===== config.mk =====
export PLATFORM = asap7
export DESIGN_NAME = fpu_issue_ctrl
export DESIGN_NICKNAME = d
export VERILOG_FILES = /design/src/rtl/fpu_issue_ctrl.sv
export SDC_FILE = /design/constraint.sdc
export NUM_CORES = 1
export LEC_CHECK = 0
export BUFFER_PORTS_ARGS = -buffer_cell BUFx2_ASAP7_75t_R
export CAP_MARGIN = 0
export CORE_MARGIN = 3
export CORE_UTILIZATION = 40
export CORNER = WC
export CTS_CLUSTER_SIZE = 40
export DETAILED_ROUTE_END_ITERATION = 8
export GPL_TIMING_DRIVEN = 0
export HOLD_SLACK_MARGIN = 6.0
export PLACE_DENSITY = 0.67
export SETUP_SLACK_MARGIN = 50.0
export SLEW_MARGIN = 30
export SYNTH_ARGS = -nofsm -noshare
export SYNTH_HDL_FRONTEND = slang
export SYNTH_SLANG_ARGS = --single-unit
export TNS_END_PERCENT = 20

===== constraint.sdc =====
# times in ps, capacitances in fF
create_clock -name clock -period 1480 [get_ports clock]
set_clock_uncertainty 10 [all_clocks]
set_input_delay 148 -clock clock [delete_from_list [all_inputs] [get_ports clock]]
set_output_delay 148 -clock clock [all_outputs]
set_load 0.5 [all_outputs]

===== src/rtl/fpu_issue_ctrl.sv =====
// Issue/writeback sequencer in front of the fixed-latency FPU: holds operands
// stable for the op's latency, stalls the pipeline, then emits a one-cycle writeback.
module fpu_issue_ctrl #(
  parameter int unsigned width = 32,
  parameter int unsigned RD_W  = 5
) (
  input  logic             clock,
  input  logic             clear,
  input  logic             issue_valid,
  input  logic [3:0]       issue_op,
  input  logic [2:0]       issue_func3,
  input  logic             issue_rs1_0,
  input  logic [width-1:0] issue_a,
  input  logic [width-1:0] issue_b,
  input  logic [RD_W-1:0]  issue_rd,
  input  logic             issue_rd_fp,
  input  logic             kill,
  input  logic [width-1:0] fpu_result,
  output logic             fpu_sel,
  output logic [width-1:0] fpu_dataA,
  output logic [width-1:0] fpu_dataB,
  output logic [3:0]       fpu_op,
  output logic [2:0]       fpu_func3,
  output logic             fpu_rs1_0,
  output logic             stall,
  output logic             wb_valid,
  output logic [width-1:0] wb_data,
  output logic [RD_W-1:0]  wb_rd,
  output logic             wb_fp
);

  typedef enum logic [1:0] {IDLE, BUSY, DONE} state_t;

  state_t          state, state_nxt;
  logic [4:0]      cnt;
  logic [4:0]      lat;
  logic [RD_W-1:0] rd_q;
  logic            fp_q;
  logic            accept;

  always_comb begin
    case (issue_op)
      4'd0, 4'd1: lat = 5'd7;
      4'd2:       lat = 5'd5;
      4'd3:       lat = 5'd6;
      4'd4:       lat = 5'd0;
      4'd5:       lat = 5'd1;
      4'd6:       lat = 5'd16;
      4'd7:       lat = 5'd1;
      4'd8, 4'd9: lat = 5'd6;
      default:    lat = 5'd0;
    endcase
  end

  assign accept = (state == IDLE) && issue_valid && !kill;

  always_ff @(posedge clock or posedge clear) begin
    if (clear) state <= IDLE;
    else       state <= state_nxt;
  end

  always_comb begin
    state_nxt = state;
    case (state)
      IDLE:    if (accept) state_nxt = BUSY;
      BUSY:    if (kill) state_nxt = IDLE;
               else if (cnt == 5'd0) state_nxt = DONE;
      DONE:    state_nxt = IDLE;
      default: state_nxt = IDLE;
    endcase
  end

  // Kill wins over completion, so the result is only captured when not killed.
  always_ff @(posedge clock or posedge clear) begin
    if (clear) begin
      cnt       <= '0;
      fpu_dataA <= '0;
      fpu_dataB <= '0;
      fpu_op    <= '0;
      fpu_func3 <= '0;
      fpu_rs1_0 <= 1'b0;
      rd_q      <= '0;
      fp_q      <= 1'b0;
      wb_data   <= '0;
      wb_rd     <= '0;
      wb_fp     <= 1'b0;
    end else begin
      case (state)
        IDLE: if (accept) begin
          cnt       <= lat;
          fpu_dataA <= issue_a;
          fpu_dataB <= issue_b;
          fpu_op    <= issue_op;
          fpu_func3 <= issue_func3;
          fpu_rs1_0 <= issue_rs1_0;
          rd_q      <= issue_rd;
          fp_q      <= issue_rd_fp;
        end
        BUSY: if (kill) begin
          cnt <= '0;
        end else if (cnt != 5'd0) begin
          cnt <= cnt - 5'd1;
        end else begin
          wb_data <= fpu_result;
          wb_rd   <= rd_q;
          wb_fp   <= fp_q;
        end
        default: ;
      endcase
    end
  end

  // Combinational outputs are gated by clear so they read 0 throughout reset.
  always_comb begin
    fpu_sel  = 1'b0;
    stall    = 1'b0;
    wb_valid = 1'b0;
    if (!clear) begin
      fpu_sel  = (state == BUSY);
      stall    = ((state == IDLE) && issue_valid) || (state == BUSY);
      wb_valid = (state == DONE) && !kill;
    end
  end

endmodule


===== asap7_excerpts/config.mk =====
# From asap7/config.mk (excerpt)
# A value set with ?= is a default, which the design's own settings replace.
export DONT_USE_CELLS          = *x1p*_ASAP7* *xp*_ASAP7*
export DONT_USE_CELLS          += SDF* ICG*
export MIN_ROUTING_LAYER       ?= M2
export MIN_CLK_ROUTING_LAYER   ?= M4
export MAX_ROUTING_LAYER       ?= M7

===== asap7_excerpts/tech.lef =====
# From asap7/lef/asap7_tech_1x_201209.lef (excerpt)
LAYER M2
  TYPE ROUTING ;
  DIRECTION HORIZONTAL ;
  WIDTH 0.018 ;
  PITCH 0.045 0.036 ;
END M2
LAYER M3
  TYPE ROUTING ;
  DIRECTION VERTICAL ;
  PITCH 0.036 ;
  WIDTH 0.018 ;
END M3
LAYER M4
  TYPE ROUTING ;
  DIRECTION HORIZONTAL ;
  PITCH 0.048 ;
  WIDTH 0.024 ;
END M4
LAYER M5
  TYPE ROUTING ;
  DIRECTION VERTICAL ;
  PITCH 0.048 ;
  WIDTH 0.024 ;
END M5
LAYER M6
  TYPE ROUTING ;
  DIRECTION HORIZONTAL ;
  PITCH 0.064 ;
  WIDTH 0.032 ;
END M6
LAYER M7
  TYPE ROUTING ;
  DIRECTION VERTICAL ;
  PITCH 0.064 ;
  WIDTH 0.032 ;
  TYPE ROUTING ;
  DIRECTION VERTICAL ;
END M7
# From asap7/lef/asap7sc7p5t_28_R_1x_220121a.lef (excerpt)
SITE asap7sc7p5t
  CLASS CORE ;
  SIZE 0.054 BY 0.270 ;
END asap7sc7p5t

===== asap7_excerpts/setRC.tcl =====
# From asap7/setRC.tcl (excerpt)
# kohm/um and fF/um, for estimates until the routed wires are extracted.
set_layer_rc -layer M2 -resistance 4.62311E-02 -capacitance 1.84542E-01
set_layer_rc -layer M3 -resistance 3.63251E-02 -capacitance 1.53955E-01
set_layer_rc -layer M4 -resistance 2.03083E-02 -capacitance 1.89434E-01
set_layer_rc -layer M5 -resistance 1.93005E-02 -capacitance 1.71593E-01
set_layer_rc -layer M6 -resistance 1.18619E-02 -capacitance 1.76146E-01
set_layer_rc -layer M7 -resistance 1.25311E-02 -capacitance 1.47030E-01
set_wire_rc -signal -resistance 3.23151E-02 -capacitance 1.73323E-01
set_wire_rc -clock -resistance 5.13971E-02 -capacitance 1.44549E-01

===== asap7_excerpts/cells.lib =====
/* Parts of the Liberty data used for synthesis and timing (excerpt, values as in the source).
   Cells: for some kinds of gate, the type with the most instances after synthesis (run 1). It also
   covers part of the worst setup path after layout (run 1). Some of that path's arcs have their
   delay table, in full. Units and nominal conditions, the same in each file, are given once. Other
   cells, attributes and tables are omitted. */
/* asap7/lib/NLDM/asap7sc7p5t_INVBUF_RVT_SS_nldm_220122.lib.gz */
library (asap7sc7p5t_INVBUF_RVT_SS_nldm_211120) {
  delay_model : table_lookup;
  capacitive_load_unit (1,ff);
  leakage_power_unit : "1pW";
  time_unit : "1ps";
  voltage_unit : "1V";
  nom_temperature : 100;
  nom_voltage : 0.63;
  operating_conditions (PVT_0P63V_100C) {
    process : 1;
    temperature : 100;
    voltage : 0.63;
  }
  lu_table_template (delay_template_7x7_x1) {
    variable_1 : input_net_transition;
    variable_2 : total_output_net_capacitance;
  }
  cell (BUFx2_ASAP7_75t_R) {
    area : 0.0729;
    pin (Y) {
      direction : output;
      function : "A";
      timing () {
        related_pin : "A";
        timing_sense : positive_unate;
        timing_type : combinational;
        cell_fall (delay_template_7x7_x1) {
          index_1 ("5, 10, 20, 40, 80, 160, 320");
          index_2 ("1.44, 2.88, 5.76, 11.52, 23.04, 46.08, 92.16");
          values ( \
            "27.6902, 32.3373, 40.2369, 54.6986, 82.7959, 138.678, 250.223", \
            "29.3422, 33.9744, 41.8852, 56.3616, 84.4575, 140.361, 251.908", \
            "32.9584, 37.607, 45.5072, 60.0092, 88.1342, 144.035, 255.588", \
            "39.9892, 44.6455, 52.5143, 66.8659, 94.9252, 150.788, 262.339", \
            "51.0861, 56.051, 64.2226, 78.8034, 106.827, 162.144, 273.686", \
            "65.5947, 71.0918, 79.6918, 94.6481, 122.853, 178.479, 288.892", \
            "84.2326, 90.3932, 99.7744, 115.247, 143.56, 199.475, 310.949" \
          );
        }
      }
    }
    pin (A) {
      direction : input;
      capacitance : 0.5065;
    }
  }
  cell (INVx1_ASAP7_75t_R) {
    area : 0.04374;
    leakage_power () {
      value : 707.158;
    }
    pin (Y) {
      direction : output;
      function : "!A";
    }
    pin (A) {
      direction : input;
      capacitance : 0.578766;
    }
  }
}
/* asap7/lib/NLDM/asap7sc7p5t_OA_RVT_SS_nldm_211120.lib.gz */
library (asap7sc7p5t_OA_RVT_SS_nldm_211120) {
  cell (OA21x2_ASAP7_75t_R) {
    area : 0.10206;
    leakage_power () {
      value : 2495.68;
    }
    pin (Y) {
      direction : output;
      function : "(A1 * B) + (A2 * B)";
    }
    pin (A1) {
      direction : input;
      capacitance : 0.513005;
    }
    pin (A2) {
      direction : input;
      capacitance : 0.542924;
    }
    pin (B) {
      direction : input;
      capacitance : 0.531608;
    }
  }
}
/* asap7/lib/NLDM/asap7sc7p5t_SEQ_RVT_SS_nldm_220123.lib */
library (asap7sc7p5t_SEQ_RVT_SS_nldm_220123) {
  lu_table_template (delay_template_7x7) {
    variable_1 : input_net_transition;
    variable_2 : total_output_net_capacitance;
  }
  cell (DFFASRHQNx1_ASAP7_75t_R) {
    area : 0.37908;
    leakage_power () {
      value : 4004.39;
    }
    pin (QN) {
      direction : output;
      function : "IQN";
      timing () {
        related_pin : "CLK";
        timing_sense : non_unate;
        timing_type : rising_edge;
        cell_fall (delay_template_7x7) {
          index_1 ("5, 10, 20, 40, 80, 160, 320");
          index_2 ("0.72, 1.44, 2.88, 5.76, 11.52, 23.04, 46.08");
          values ( \
            "80.3453, 89.6984, 103.894, 124.444, 157.11, 215.258, 327.35", \
            "82.1774, 91.5516, 105.75, 126.286, 158.988, 217.08, 329.112", \
            "85.879, 95.2297, 109.433, 129.978, 162.66, 220.817, 332.963", \
            "92.7843, 102.134, 116.347, 136.878, 169.595, 227.733, 339.94", \
            "103.8, 113.186, 127.4, 147.952, 180.674, 238.76, 350.848", \
            "119.48, 128.851, 143.06, 163.615, 196.357, 254.443, 366.515", \
            "141.763, 151.05, 165.217, 185.76, 218.484, 276.574, 388.898" \
          );
        }
      }
    }
    pin (CLK) {
      direction : input;
      capacitance : 0.433982;
    }
    pin (D) {
      direction : input;
      capacitance : 0.527811;
    }
    pin (RESETN) {
      direction : input;
      capacitance : 0.704025;
    }
    pin (SETN) {
      direction : input;
      capacitance : 1.02641;
    }
    ff (IQN,IQNN) {
      clear : "!SETN";
      clocked_on : "CLK";
      next_state : "!D";
      preset : "!RESETN";
    }
  }
}
/* asap7/lib/NLDM/asap7sc7p5t_SIMPLE_RVT_SS_nldm_211120.lib.gz */
library (asap7sc7p5t_SIMPLE_RVT_SS_nldm_211120) {
  cell (NAND2x1_ASAP7_75t_R) {
    area : 0.08748;
    leakage_power () {
      value : 1019.9;
    }
    pin (Y) {
      direction : output;
      function : "(!A) + (!B)";
    }
    pin (A) {
      direction : input;
      capacitance : 0.924899;
    }
    pin (B) {
      direction : input;
      capacitance : 0.924444;
    }
  }
}

# Yosys cells after proc, flatten, opt, wreduce, memory -nomap -nowiden
# Memory sizes are Yosys's and may differ from the RTL's.
# Index checks and enable logic that the tools add are counted.
# word_totals
ff_bits,123
mem_bits_ro,64
input_bits,114
output_inout_bits,113
memories,1
# op_classes
addsub,1
n_eq_ne,5
mux,11
n_bitwise,2
n_reduce_logical,13
# mem_list
name,words,word_bits,rd,rd_ports_with_merged_regs,write_ports,line,rtl
(no name shown),16,4,1,0,0,42,case (issue_op)
# op_table
operator,count
two-way mux 5 bit,3
one-hot mux 5 bit (2 select lines),1
two-way mux 2 bit,3
"inequality test 3 bit, second input constant",2
AND reduction 3 bit,2
zero test 5 bit,1
nonzero test 5 bit,1
"subtractor 5 x 1 -> 5 bit, second input constant",1
one-hot mux 2 bit (2 select lines),1
AND reduction 2 bit,2
logical AND 1 bit,3
two-way mux 1 bit,3
"equality test 2 x 1 -> 1 bit, second input constant",1
"equality test 2 bit, second input constant",1
zero test 2 bit,1
"inequality test 2 bit, second input constant",1
inverter 1 bit,2
nonzero test 2 bit,1
zero test 1 bit,1
logical OR 1 bit,1

# Logic depth before layout (Yosys ltp)
# Gate-level depths: netlist (run 1).
# logic_depth
depth_word,5
ltp_mapped,7
depth_no_buf,6

# Worst setup path before layout (run 1)
# No wires, ideal clock.
# synth_timing
path_type,input-to-output
startpoint,in clear
endpoint,out stall
arrival_ps,915.0
required_time_ps,1322.0
setup_slack_ps,407.0
path_stages,3
cell_sequence,INVx1 OA211x2 BUFx2
# synth_between
elab_chain_cells,1
# synth_rtl
element,line,rtl
"start, declared",8,"input logic clear,"
two-way mux 1 bit,118,if (!clear) begin
"end, declared",25,"output logic stall,"
# No other way between the ends.

# Worst setup path after layout (run 1)
# layout_timing
startpoint,reg state[1]
endpoint,out stall
# layout_between
elab_chain_cells,4
word_cells_on_any_way,5
# layout_rtl
element,line,rtl
"start, declared",34,"state_t state, state_nxt;"
"start signal, assigned",59,else state <= state_nxt;
zero test 2 bit,120,stall = ((state == IDLE) && issue_valid) || (state == BUSY);
logical AND 1 bit,120,
logical OR 1 bit (*),120,
two-way mux 1 bit (*),118,
# Mark *: on every way between the ends. The rest lies on a longest branch, timed or not.

# Use of the excerpt's cells after synthesis (run 1)
# synth_cell_usage
cell_type,count,area_um2
DFFASRHQNx1,123,46.627
INVx1,120,5.249
OA21x2,119,12.145
NAND2x1,88,7.698
BUFx2,8,0.583
other types (23),83,9.215
total,541,81.517

# Worst setup path after layout (run 1), arc by arc
# With extracted wires. A load is pins plus wire; the timer also models wire resistance, so a delay can differ from the table's value at that load.
# layout_launch
path_type,reg-to-output
launch_clock_arrival_ps,121.5
# layout_path_arcs
cell_type,arc,edges,input_wire_delay_ps,input_slew_ps,fanout,output_load_fF,arc_delay_ps
DFFASRHQNx1,CLK to QN,rise to fall,0.0,22.1,1,1.59,97.4
BUFx6f,A to Y,fall to fall,0.3,46.5,10,6.27,40.8
OA211x2,C to Y,fall to fall,1.4,19.9,1,0.58,56.5
BUFx2,A to Y,fall to fall,0.0,19.9,1,0.74,30.6
BUFx2,A to Y,fall to fall,0.1,11.4,1,1.94,31.3
# layout_path_end
arrival_ps,380.2
required_time_ps,1322.0
setup_slack_ps,941.8

==> flow_metrics.py, run 1 <==
metrics = {
    "status": {
        "status": "complete, no violations",
    },
    "power_and_ir_drop": {
        "pwr-share-comb_pct": 36.2,
        "p_clk_share_pct": 23.3,
        "pwr-share-seq_pct": 40.5,
        "power.density_mw_per_mm2": 3020,
        "leakage_uw": 1.09,
        "power_switching_uw": 101,
        "peakVddDrop_mv": 0.862,
        "p_sw_share_pct": 29.6,
        "power.internal_uw": 239,
    },
    "run": {
        "maxCapViolCount": 0,
    },
    "final_layout": {
        "final_common_cell": "BUFx2",
        "fillers": 1110,
        "instances_no_fill": 1029,
        "final_cell_mix": "BUFx2, DFFASRHQNx1, TIEHIx1",
        "n_antenna_cell": 0,
        "drive_above_1_share_pct": 48.8,
        "nets": 1028,
        "syn2layout_area_growth_pct": 38.5,
    },
    "synth": {
        "yosys_register_bits": 123,
        "synth_area_leaders": "DFFASRHQNx1, OA21x2, NAND2x1, INVx1, OR2x2",
        "syn_inst": 541,
        "synthSimpleGateAreaFrac_pct": 14.9,
        "synth_warnings": 1,
        "syn-cell-area_um2": 81.5,
        "seq_area_frac_synth_pct": 57.2,
        "synth-xor-area-share_pct": 0,
        "synth_top_area_share_pct": 57.2,
        "yosys.area.top_type": "DFFASRHQNx1",
        "ys_types": 28,
        "avgSynthCellArea_um2": 0.151,
        "synth_compound_area_share_pct": 17.2,
        "synth_comb_area_leader": "compound AO/OA/AOI/OAI gates",
        "synth-adder-area-share_pct": 0,
    },
    "min_path": {
        "hp-class": "input pin to async pin",
    },
    "die": {
        "ios": 227,
        "fp.dieW_um": 20.3,
        "die_y_um": 20.3,
        "dieArea_um2": 411,
        "start_util_pct": 41.7,
        "placementRows": 51,
        "core-area_um2": 196,
    },
    "sta": {
        "hold_viol": 0,
        "rsz0062_at_grt": "false",
        "timing.final.crit_period_ps": 538,
        "relSlewSlack_pct": 66.5,
        "fin_crit_sh_pct": 36.4,
        "drv_slew": 0,
        "timing.setup.tns_ps": 0,
        "clock.fmax_ghz": 1.86,
        "worst_pin_slew_ps": 107,
        "finalSetupViolCount": 0,
    },
    "clock_network": {
        "cts_sinks": 123,
        "htree_levels": 4,
        "root_buffer": "BUFx4",
        "postCtsHoldBufs": 0,
        "path_clk_slew_ps": 23,
        "cts_tree": "built",
        "cts_resized": 0,
        "clkLatencyLatePin_ps": 121,
        "clockBufferDepth": 2,
        "postCtsSetupBuffers": 0,
        "cts_buffers": 17,
    },
    "routing": {
        "drc": 0,
        "drt_iter0_markers": 210,
        "first_pass_iters": 4,
        "vias": 5879,
        "drt-vias-per-instance": 5.71,
        "ant_nets": 0,
        "wl_per_cell_um": 2.22,
        "wirelength_mm": 2.28,
    },
    "worst_setup_path": {
        "required_ps": 1322,
        "ff2ff_path_depth": 7,
        "start_kind": "flip-flop",
        "cp-end-kind": "output pin",
        "worst_ep_arrival_time_ps": 380,
        "path_max_fanout": 10,
        "crit_type": "flip-flop to output pin",
    },
    "global_routing": {
        "grt-ovfl-total": 0,
        "grtUsageTotal_pct": 6.69,
        "grt_pass1_vias": 5584,
        "grt_max_degree": 28,
        "grt_pass1_wl_mm": 3.36,
    },
    "placed_design": {
        "post-place-cells": 997,
        "routabilityCongestion": 0.539,
        "port-buffer-count": 226,
        "hpwl_mm": 1.89,
    },
}
Yosys cell counts:
cell and instances:
OR2x2 32, OAI22x1 2, AO221x1 1, OAI21x1 2, BUFx3 10, AND2x4 1, INVx3 1, OR5x1 1
OA211x2 2, OR4x1 3, AOI22x1 2, AO21x1 2, AND3x2 1, BUFx6f 2, NAND3x2 1, DFFASRHQNx1 123
AOI21x1 2, AO32x1 2, INVx1 120, NAND2x1 88, OR3x1 2, BUFx12f 6, INVx2 1, BUFx2 8
AND3x1 3, TIEHIx1 1, AND2x2 3, OA21x2 119
sequential cells by signal (all words and copies together) (netlist names), 2 cells and up:
name / flops
fpu_dataA: 32
state: 2
rd_q: 5
fpu_dataB: 32
fpu_op: 4
wb_data: 32
cnt: 5
fpu_func3: 3
wb_rd: 5
stage by stage:
stage	power, uW	area, um^2	setup WS [ps]	hold slack (ps)	util [%]
finish	341	113	942	31.6	57.7
global route	357	113	929	23.7	57.7
CTS	346	113	939	28.2	57.7
detailed placement	265	108	986	78.1	55.2
global placement	265	106	150	78.2	54.4
floorplan	216	86.9	407	74.4	-
per-layer routing:
layer  global-route usage [%]  vias to the layer above  wire length [um]
M1                          -                     2269                 -
M2                       12.7                     3113               784
M3                       9.97                      381               812
M4                       7.43                      116               475
M5                       3.79                        0               211
M6                          0                        0                 0
M7                          0                        -                 0
final cells by class:
class / instances / area [um^2] / share of cell area, %
sequential: 123 / 46.6 / 41.3
clock inverter: 12 / 1.09 / 0.969
inverter: 122 / 5.42 / 4.80
tie: 123 / 5.38 / 4.77
tap: 102 / 2.97 / 2.63
clock buffer: 20 / 3.89 / 3.45
multi-input combinational: 269 / 26.1 / 23.2
timing repair buffer: 232 / 18.0 / 16.0
buffer: 26 / 3.32 / 2.94
critical path: stages (launching register included):
cell         delay [ps]
DFFASRHQNx1          97
BUFx6f               41
OA211x2              56
BUFx2                31
BUFx2                31
path summary, 6_finish.rpt:
| kind | to | start | slack (ps) |
|---|---|---|---|
| worst max-delay path | stall | state[1] | 942 |
| worst min-delay path | fpu_dataB[15] | clear | 32 |
| worst max register to register | wb_fp | cnt[1] | 1043 |
| worst min register to register | cnt[3] | cnt[3] | 79 |
| max in group asynchronous | wb_data[16] | clear | 1289 |
| min in group clock | fpu_dataA[2] | issue_a[2] | 48 |
power by group through the flow:
stage               combinational (uW)  sequential [uW]  clock (uW)
floorplan                         77.6              138           0
global placement                   124              140           0
detailed placement                 126              139           0
CTS                                127              138        80.8
global route                       133              140        83.7
finish                             123              138        79.4
cell families (layout without fill, tap and decap cells):
logic type / count (synthesis) / in the layout
buffers and inverters: 148 / 412
AO/OA/AOI/OAI: 134 / 134
flip-flops: 123 / 123
other: 1 / 123
AND/OR/NAND/NOR: 135 / 135
No activity file was read; power rests on OpenSTA's default activity.
==> run 2, diff against run 1 <==
==> constraint.sdc (replaced) <==
# times in ps, capacitances in fF
create_clock -name clock -period 534 [get_ports clock]
set_clock_uncertainty 10 [all_clocks]
set_input_delay 53.4 -clock clock [delete_from_list [all_inputs] [get_ports clock]]
set_output_delay 53.4 -clock clock [all_outputs]
set_load 0.5 [all_outputs]
==> run 2 against run 1 <==
Clock-buffer cell count rose by 5. Setup slack got worse by 850 ps. Combinational power rose to 3.2 times the previous value. Cell count rose by 27%. Critical path depth rose by 4. Sequential share of layout area fell by 6.4 points. Largest power group is now combinational cells.
==> flow_metrics.py, run 2 (synthesized netlist as in run 1, its figures left out) <==
metrics = {
    "status": {
        "status": "complete, no violations",
    },
    "power_and_ir_drop": {
        "peakVddDrop_mv": 2.35,
        "power.density_mw_per_mm2": 7490,
        "leakage_uw": 1.36,
        "p_total_uw": 999,
    },
    "placed_design": {
        "routabilityCongestion": 0.538,
        "post-place-cells": 993,
        "hpwl_mm": 1.83,
        "place_area_um2": 107,
        "port-buffer-count": 226,
    },
    "worst_setup_path": {
        "worst_ep_arrival_time_ps": 517,
        "crit_type": "flip-flop to flip-flop",
        "start_kind": "flip-flop",
        "cp-end-kind": "flip-flop",
        "path_max_fanout": 10,
        "worstReg2RegStart": "state[1]",
        "required_ps": 611,
        "cp-startpoint": "state[1]",
    },
    "final_layout": {
        "final_common_cell": "BUFx2",
        "final_cell_mix": "BUFx2, DFFASRHQNx1, TIEHIx1",
        "fillers": 939,
        "syn2layout_area_growth_pct": 63.7,
        "instances_no_fill": 1311,
        "drive_above_1_share_pct": 60.7,
        "n_antenna_cell": 0,
        "nets": 1313,
        "multiInputGateArea_um2": 26.1,
        "seq_area_um2": 46.6,
        "design_area_um2": 133,
        "reg.largest.list": "fpu_dataA x32, fpu_dataB x32, wb_data x32",
    },
    "min_path": {
        "holdCritStartpoint": "issue_a[7]",
        "hp-class": "input pin to flip-flop",
    },
    "sta": {
        "hold_viol": 0,
        "drv_slew": 0,
        "rsz0062_at_grt": "false",
        "relSlewSlack_pct": 67.0,
        "worst_hold_slack_ps": 12.0,
        "finalSetupViolCount": 0,
        "fin_crit_sh_pct": 82.3,
        "timing.final.crit_period_ps": 439,
        "timing.setup.tns_ps": 0,
        "worst_pin_slew_ps": 106,
        "clock.fmax_ghz": 2.28,
    },
    "run": {
        "maxCapViolCount": 0,
    },
    "clock_network": {
        "clockBufferDepth": 2,
        "root_buffer": "BUFx4",
        "htree_levels": 4,
        "clkLatencyLatePin_ps": 119,
        "cts_sinks": 123,
        "cts_tree": "built",
        "cts_buffers": 17,
        "path_clk_slew_ps": 20,
    },
    "global_routing": {
        "grt_pass1_wl_mm": 3.73,
        "grt_max_degree": 50,
        "grt_pass1_vias": 6716,
        "grt-ovfl-total": 0,
        "grtUsageTotal_pct": 7.27,
    },
    "routing": {
        "ant_nets": 0,
        "wirelength_mm": 2.60,
        "vias": 7388,
        "drc": 0,
        "wl_per_cell_um": 1.98,
        "first_pass_iters": 4,
        "drt_iter0_markers": 172,
        "drt-vias-per-instance": 5.64,
    },
    "die": {
        "ios": 227,
        "dieArea_um2": 411,
        "fp.dieW_um": 20.3,
        "placementRows": 51,
        "start_util_pct": 41.7,
        "die_y_um": 20.3,
        "core-area_um2": 196,
    },
}
[run 2: cell count changes in the layout (fill, tap and decap cells not counted), sizes merged]
| cell | before | now |
|---|---|---|
| BUF | 278 | 568 |
| INV | 134 | 126 |
[run 2: timing repair]
item / CTS / global route
hold endpoints to repair: 154 / 58
setup buffers: 0 / 0
hold buffers: 206 / 83
[run 2: worst max-delay path: stages, from the launching register on]
cell and delay [ps]:
DFFASRHQNx1 90, BUFx6f 37, INVx1 17, OR4x1 70
BUFx6f 50, BUFx12f 40, NAND2x1 20, OA21x2 38
BUFx2 26
[run 2: worst paths after layout]
| check | cells past startpoint | slack [ps] | endpoint |
|---|---|---|---|
| max in group asynchronous | 5 | 430 | fpu_op[3] |
| setup / recovery | 8 | 95 | fpu_dataB[25] |
| hold reg to reg | 1 | 78 | cnt[3] |
| hold / removal | 4 | 12 | fpu_dataA[7] |
| setup reg to reg | 8 | 95 | fpu_dataB[25] |
| min in group asynchronous | 5 | 24 | fpu_dataB[22] |
[run 2: layer usage]
layer	part of all wire [%]	vias up	routed length [um]	track usage, %
M2	33	3885	848	14.3
M3	42	550	1090	12.3
M5	7.5	2	196	3.53
M7	0	-	0	0
M6	0	0	0	0
M1	-	2836	-	-
M4	18	115	468	6.14
[run 2: cell type report]
cell class,count,area share (%)
Clock buffer,25,3.58
Clock inverter,4,0.240
Tie cell,123,4.03
Inverter,122,4.11
Sequential cell,123,35.0
Buffer,26,2.49
Multi-Input combinational cell,269,19.6
Timing Repair Buffer,517,28.8
Tap cell,102,2.23
[run 2: per-stage QoR]
stage	util, %	setup WS (ps)
6_report	68.2	94.6
5_1_grt	68.2	80.6
4_1_cts	65.1	92.8
3_5_place_dp	54.8	106
3_3_place_gp	54.4	-19.5
2_1_floorplan	-	108
[run 2: power breakdown]
part / internal [uW] / switching, uW
Combinational: 232 / 155
Sequential: 335 / 47.7
Clock: 146 / 82.1
==> run 3, diff against run 2 <==
--- a/config.mk
+++ b/config.mk
@@ -5,6 +5,7 @@
 export SDC_FILE = /design/constraint.sdc
 export NUM_CORES = 1
 export LEC_CHECK = 0
+export ABC_AREA = 1
 export BUFFER_PORTS_ARGS = -buffer_cell BUFx2_ASAP7_75t_R
 export CAP_MARGIN = 0
 export CORE_MARGIN = 3
==> constraint.sdc (replaced) <==
# times in ps, capacitances in fF
create_clock -name clock -period 450 [get_ports clock]
set_clock_uncertainty 10 [all_clocks]
set_input_delay 45 -clock clock [delete_from_list [all_inputs] [get_ports clock]]
set_output_delay 45 -clock clock [all_outputs]
set_load 0.5 [all_outputs]
==> run 3 against run 2 <==
Synthesized cell count grew 9.6%. Setup slack lost 61 ps. Global-route usage is essentially flat. Non-clock buffer count grew 53. Largest cell class unchanged. First-iteration DRC count is the same. Combinational power grew 34%. Core utilization grew 1.1 points. Clock-buffer cell count shrank 4. Largest power group unchanged. Die area grew 1.3%.
==> flow_metrics.py, run 3 <==
metrics = {
    "sta": {
        "relSlewSlack_pct": 47.2,
        "finalSetupViolCount": 0,
        "hold_viol": 0,
        "fin_crit_sh_pct": 92.5,
        "rsz0062_at_grt": "true",
        "drv_slew": 0,
        "worst_hold_slack_ps": 10.0,
        "timing.final.crit_period_ps": 416,
        "clock.fmax_ghz": 2.40,
        "worst_pin_slew_ps": 169,
    },
    "die": {
        "core-area_um2": 202,
        "die_y_um": 20.4,
        "placementRows": 52,
        "ios": 227,
        "start_util_pct": 41.2,
        "fp.dieW_um": 20.4,
        "dieArea_um2": 416,
    },
    "worst_setup_path": {
        "path_cells": "BUFx6f > OA211x2 > BUFx3 > BUFx6f",
        "cp_slowest_cell": "DFFASRHQNx1",
        "worst_ep_arrival_time_ps": 361,
        "required_ps": 395,
        "cpPeakStageDelay_ps": 92,
        "path_max_fanout": 6,
        "crit_type": "flip-flop to output pin",
        "start_kind": "flip-flop",
        "crit_top_cell": "BUFx6f",
        "cp-end-kind": "output pin",
    },
    "clock_network": {
        "clockBufferDepth": 2,
        "clkLatencyLatePin_ps": 121,
        "cts_buffers": 17,
        "path_clk_slew_ps": 21,
        "cts_sinks": 123,
        "root_buffer": "BUFx4",
        "cts_tree": "built",
        "htree_levels": 4,
    },
    "global_routing": {
        "grt-ovfl-total": 0,
        "grt_max_degree": 52,
        "grt_pass1_vias": 6859,
        "grt_pass1_wl_mm": 3.77,
        "grtUsageTotal_pct": 7.30,
    },
    "synth": {
        "ys_types": 23,
        "synth_area_leaders": "DFFASRHQNx1, AO21x1, INVx1, AND2x2, NAND2x1",
        "syn_inst": 593,
        "synth_common_cells": "INVx1, DFFASRHQNx1, AO21x1, AND2x2, NAND2x1",
        "avgSynthCellArea_um2": 0.140,
        "synthSimpleGateAreaFrac_pct": 16.8,
        "yosys_register_bits": 123,
        "async_flop_share_pct": 100,
        "synth-xor-area-share_pct": 0.386,
        "ys.flop_type": "DFFASRHQNx1",
        "syn-cell-area_um2": 83.0,
        "synth-adder-area-share_pct": 0,
        "yosys.area.top_type": "DFFASRHQNx1",
        "synth.most_common_cell": "INVx1",
        "synth_compound_area_share_pct": 15.4,
        "synth_warnings": 1,
        "seq_area_frac_synth_pct": 56.2,
        "synth_comb_area_leader": "simple AND/OR/NAND/NOR gates",
        "synth_top_area_share_pct": 56.2,
    },
    "placed_design": {
        "routabilityCongestion": 0.534,
        "hpwl_mm": 1.88,
        "port-buffer-count": 226,
        "place_area_um2": 109,
    },
    "status": {
        "status": "complete, no violations",
    },
    "routing": {
        "vias": 7796,
        "routedLengthm2_um": 852,
        "wl_per_cell_um": 1.97,
        "ant_nets": 0,
        "wl_m4_um": 427,
        "drt-vias-per-instance": 5.48,
        "drt_iter0_markers": 172,
        "wl_m3_mm": 1.31,
        "wirelength_mm": 2.81,
        "first_pass_iters": 3,
        "drc": 0,
    },
    "power_and_ir_drop": {
        "peakVddDrop_mv": 3.09,
        "power.density_mw_per_mm2": 8580,
        "leakage_uw": 1.43,
    },
    "final_layout": {
        "n_antenna_cell": 0,
        "reg.largest.list": "fpu_dataA x32, fpu_dataB x32, wb_data x32",
        "final_cell_mix": "BUFx2, INVx1, DFFASRHQNx1, TIEHIx1, AO21x1",
        "syn2layout_area_growth_pct": 68.3,
        "nets": 1419,
        "fillers": 996,
        "design_area_um2": 140,
        "final_common_cell": "BUFx2",
        "drive_above_1_share_pct": 53.9,
    },
    "min_path": {
        "hp-class": "input pin to flip-flop",
    },
    "run": {
        "maxCapViolCount": 0,
    },
}
## run 3: changes by cell type after synthesis, moves of 3 or more
cell,delta
NAND3x1,+3
AO21x1,+77
BUFx6f,+4
NAND2x1,-29
INVx1,+38
NOR2x1,+14
BUFx2,+7
OR4x1,-3
AND2x2,+68
BUFx12f,-6
BUFx3,-6
OA21x2,-119
OR2x2,-32
OAI21x1,+42
## run 3: worst paths after layout
kind                       cells after the start        start  slack, ps       endpoint
max                                            4     state[1]         34          stall
max reg2reg                                    6     state[1]         49  fpu_dataA[21]
min                                            5  issue_op[0]         10      fpu_op[0]
min in group asynchronous                      5        clear         28      fpu_op[0]
max in group asynchronous                      5        clear        330  fpu_dataB[19]
min reg2reg                                    1      rd_q[1]         74       wb_rd[1]
## run 3: worst max-delay path, delay by kind of cell, from the launching register on
kind,cells,cell delay (ps)
compound gates,1,56
buf+inv,3,92
flops,1,92
## run 3: per-stage QoR
step           std cells  utilization (%)  setup slack (ps)  total power (uW)  TNS, ps
6_report            1422             69.3              34.0              1200        0
5_1_grt             1422             69.3              20.9              1250        0
4_1_cts             1299             64.7              28.8              1180        0
3_5_place_dp        1047             54.0              19.6               886        0
3_3_place_gp        1045             53.5             -22.5               880    -22.5
2_1_floorplan        715                -              63.2               718        0
## run 3: cell type report
class | instances | area, um^2 | share of cell area [%]
clock inverters | 11 | 1.22 | 0.877
flip-flops and latches | 123 | 46.6 | 33.4
repair buffers | 571 | 42.7 | 30.6
plain buffers | 25 | 2.54 | 1.82
clock buffers | 21 | 4.02 | 2.88
well taps | 104 | 3.03 | 2.17
inverters | 159 | 7.13 | 5.10
multi-input cells | 285 | 27.1 | 19.4
tie cells | 123 | 5.38 | 3.85
## run 3: logic make-up after synthesis
logic type             Yosys count
other                            1
flip-flops                     123
XOR/XNOR                         2
AO/OA/AOI/OAI                  129
AND/OR/NAND/NOR                154
buffers and inverters          184
## run 3: routing by layer
metal  up-vias  share of wire, %  track usage (%)
M7           -                 0                0
M6           0                 0                0
M5           0               7.8             3.67
M4         143                15             5.23
M3         536                47             13.5
M2        4072                30             13.7
M1        3045                 -                -
## run 3: power by group
part	switching [uW]	total (uW)	internal, uW
Combinational	246	521	274
Clock	111	266	155
Sequential	34.0	411	377
Total	391	1200	805
## run 3: timing repair
item,in CTS,in global routing
setup buffers,2,8
hold buffers,218,115
endpoints found under the hold margin,190,157
pin swaps,2,3
endpoints found under the setup margin,115,97
gates resized for setup,11,6
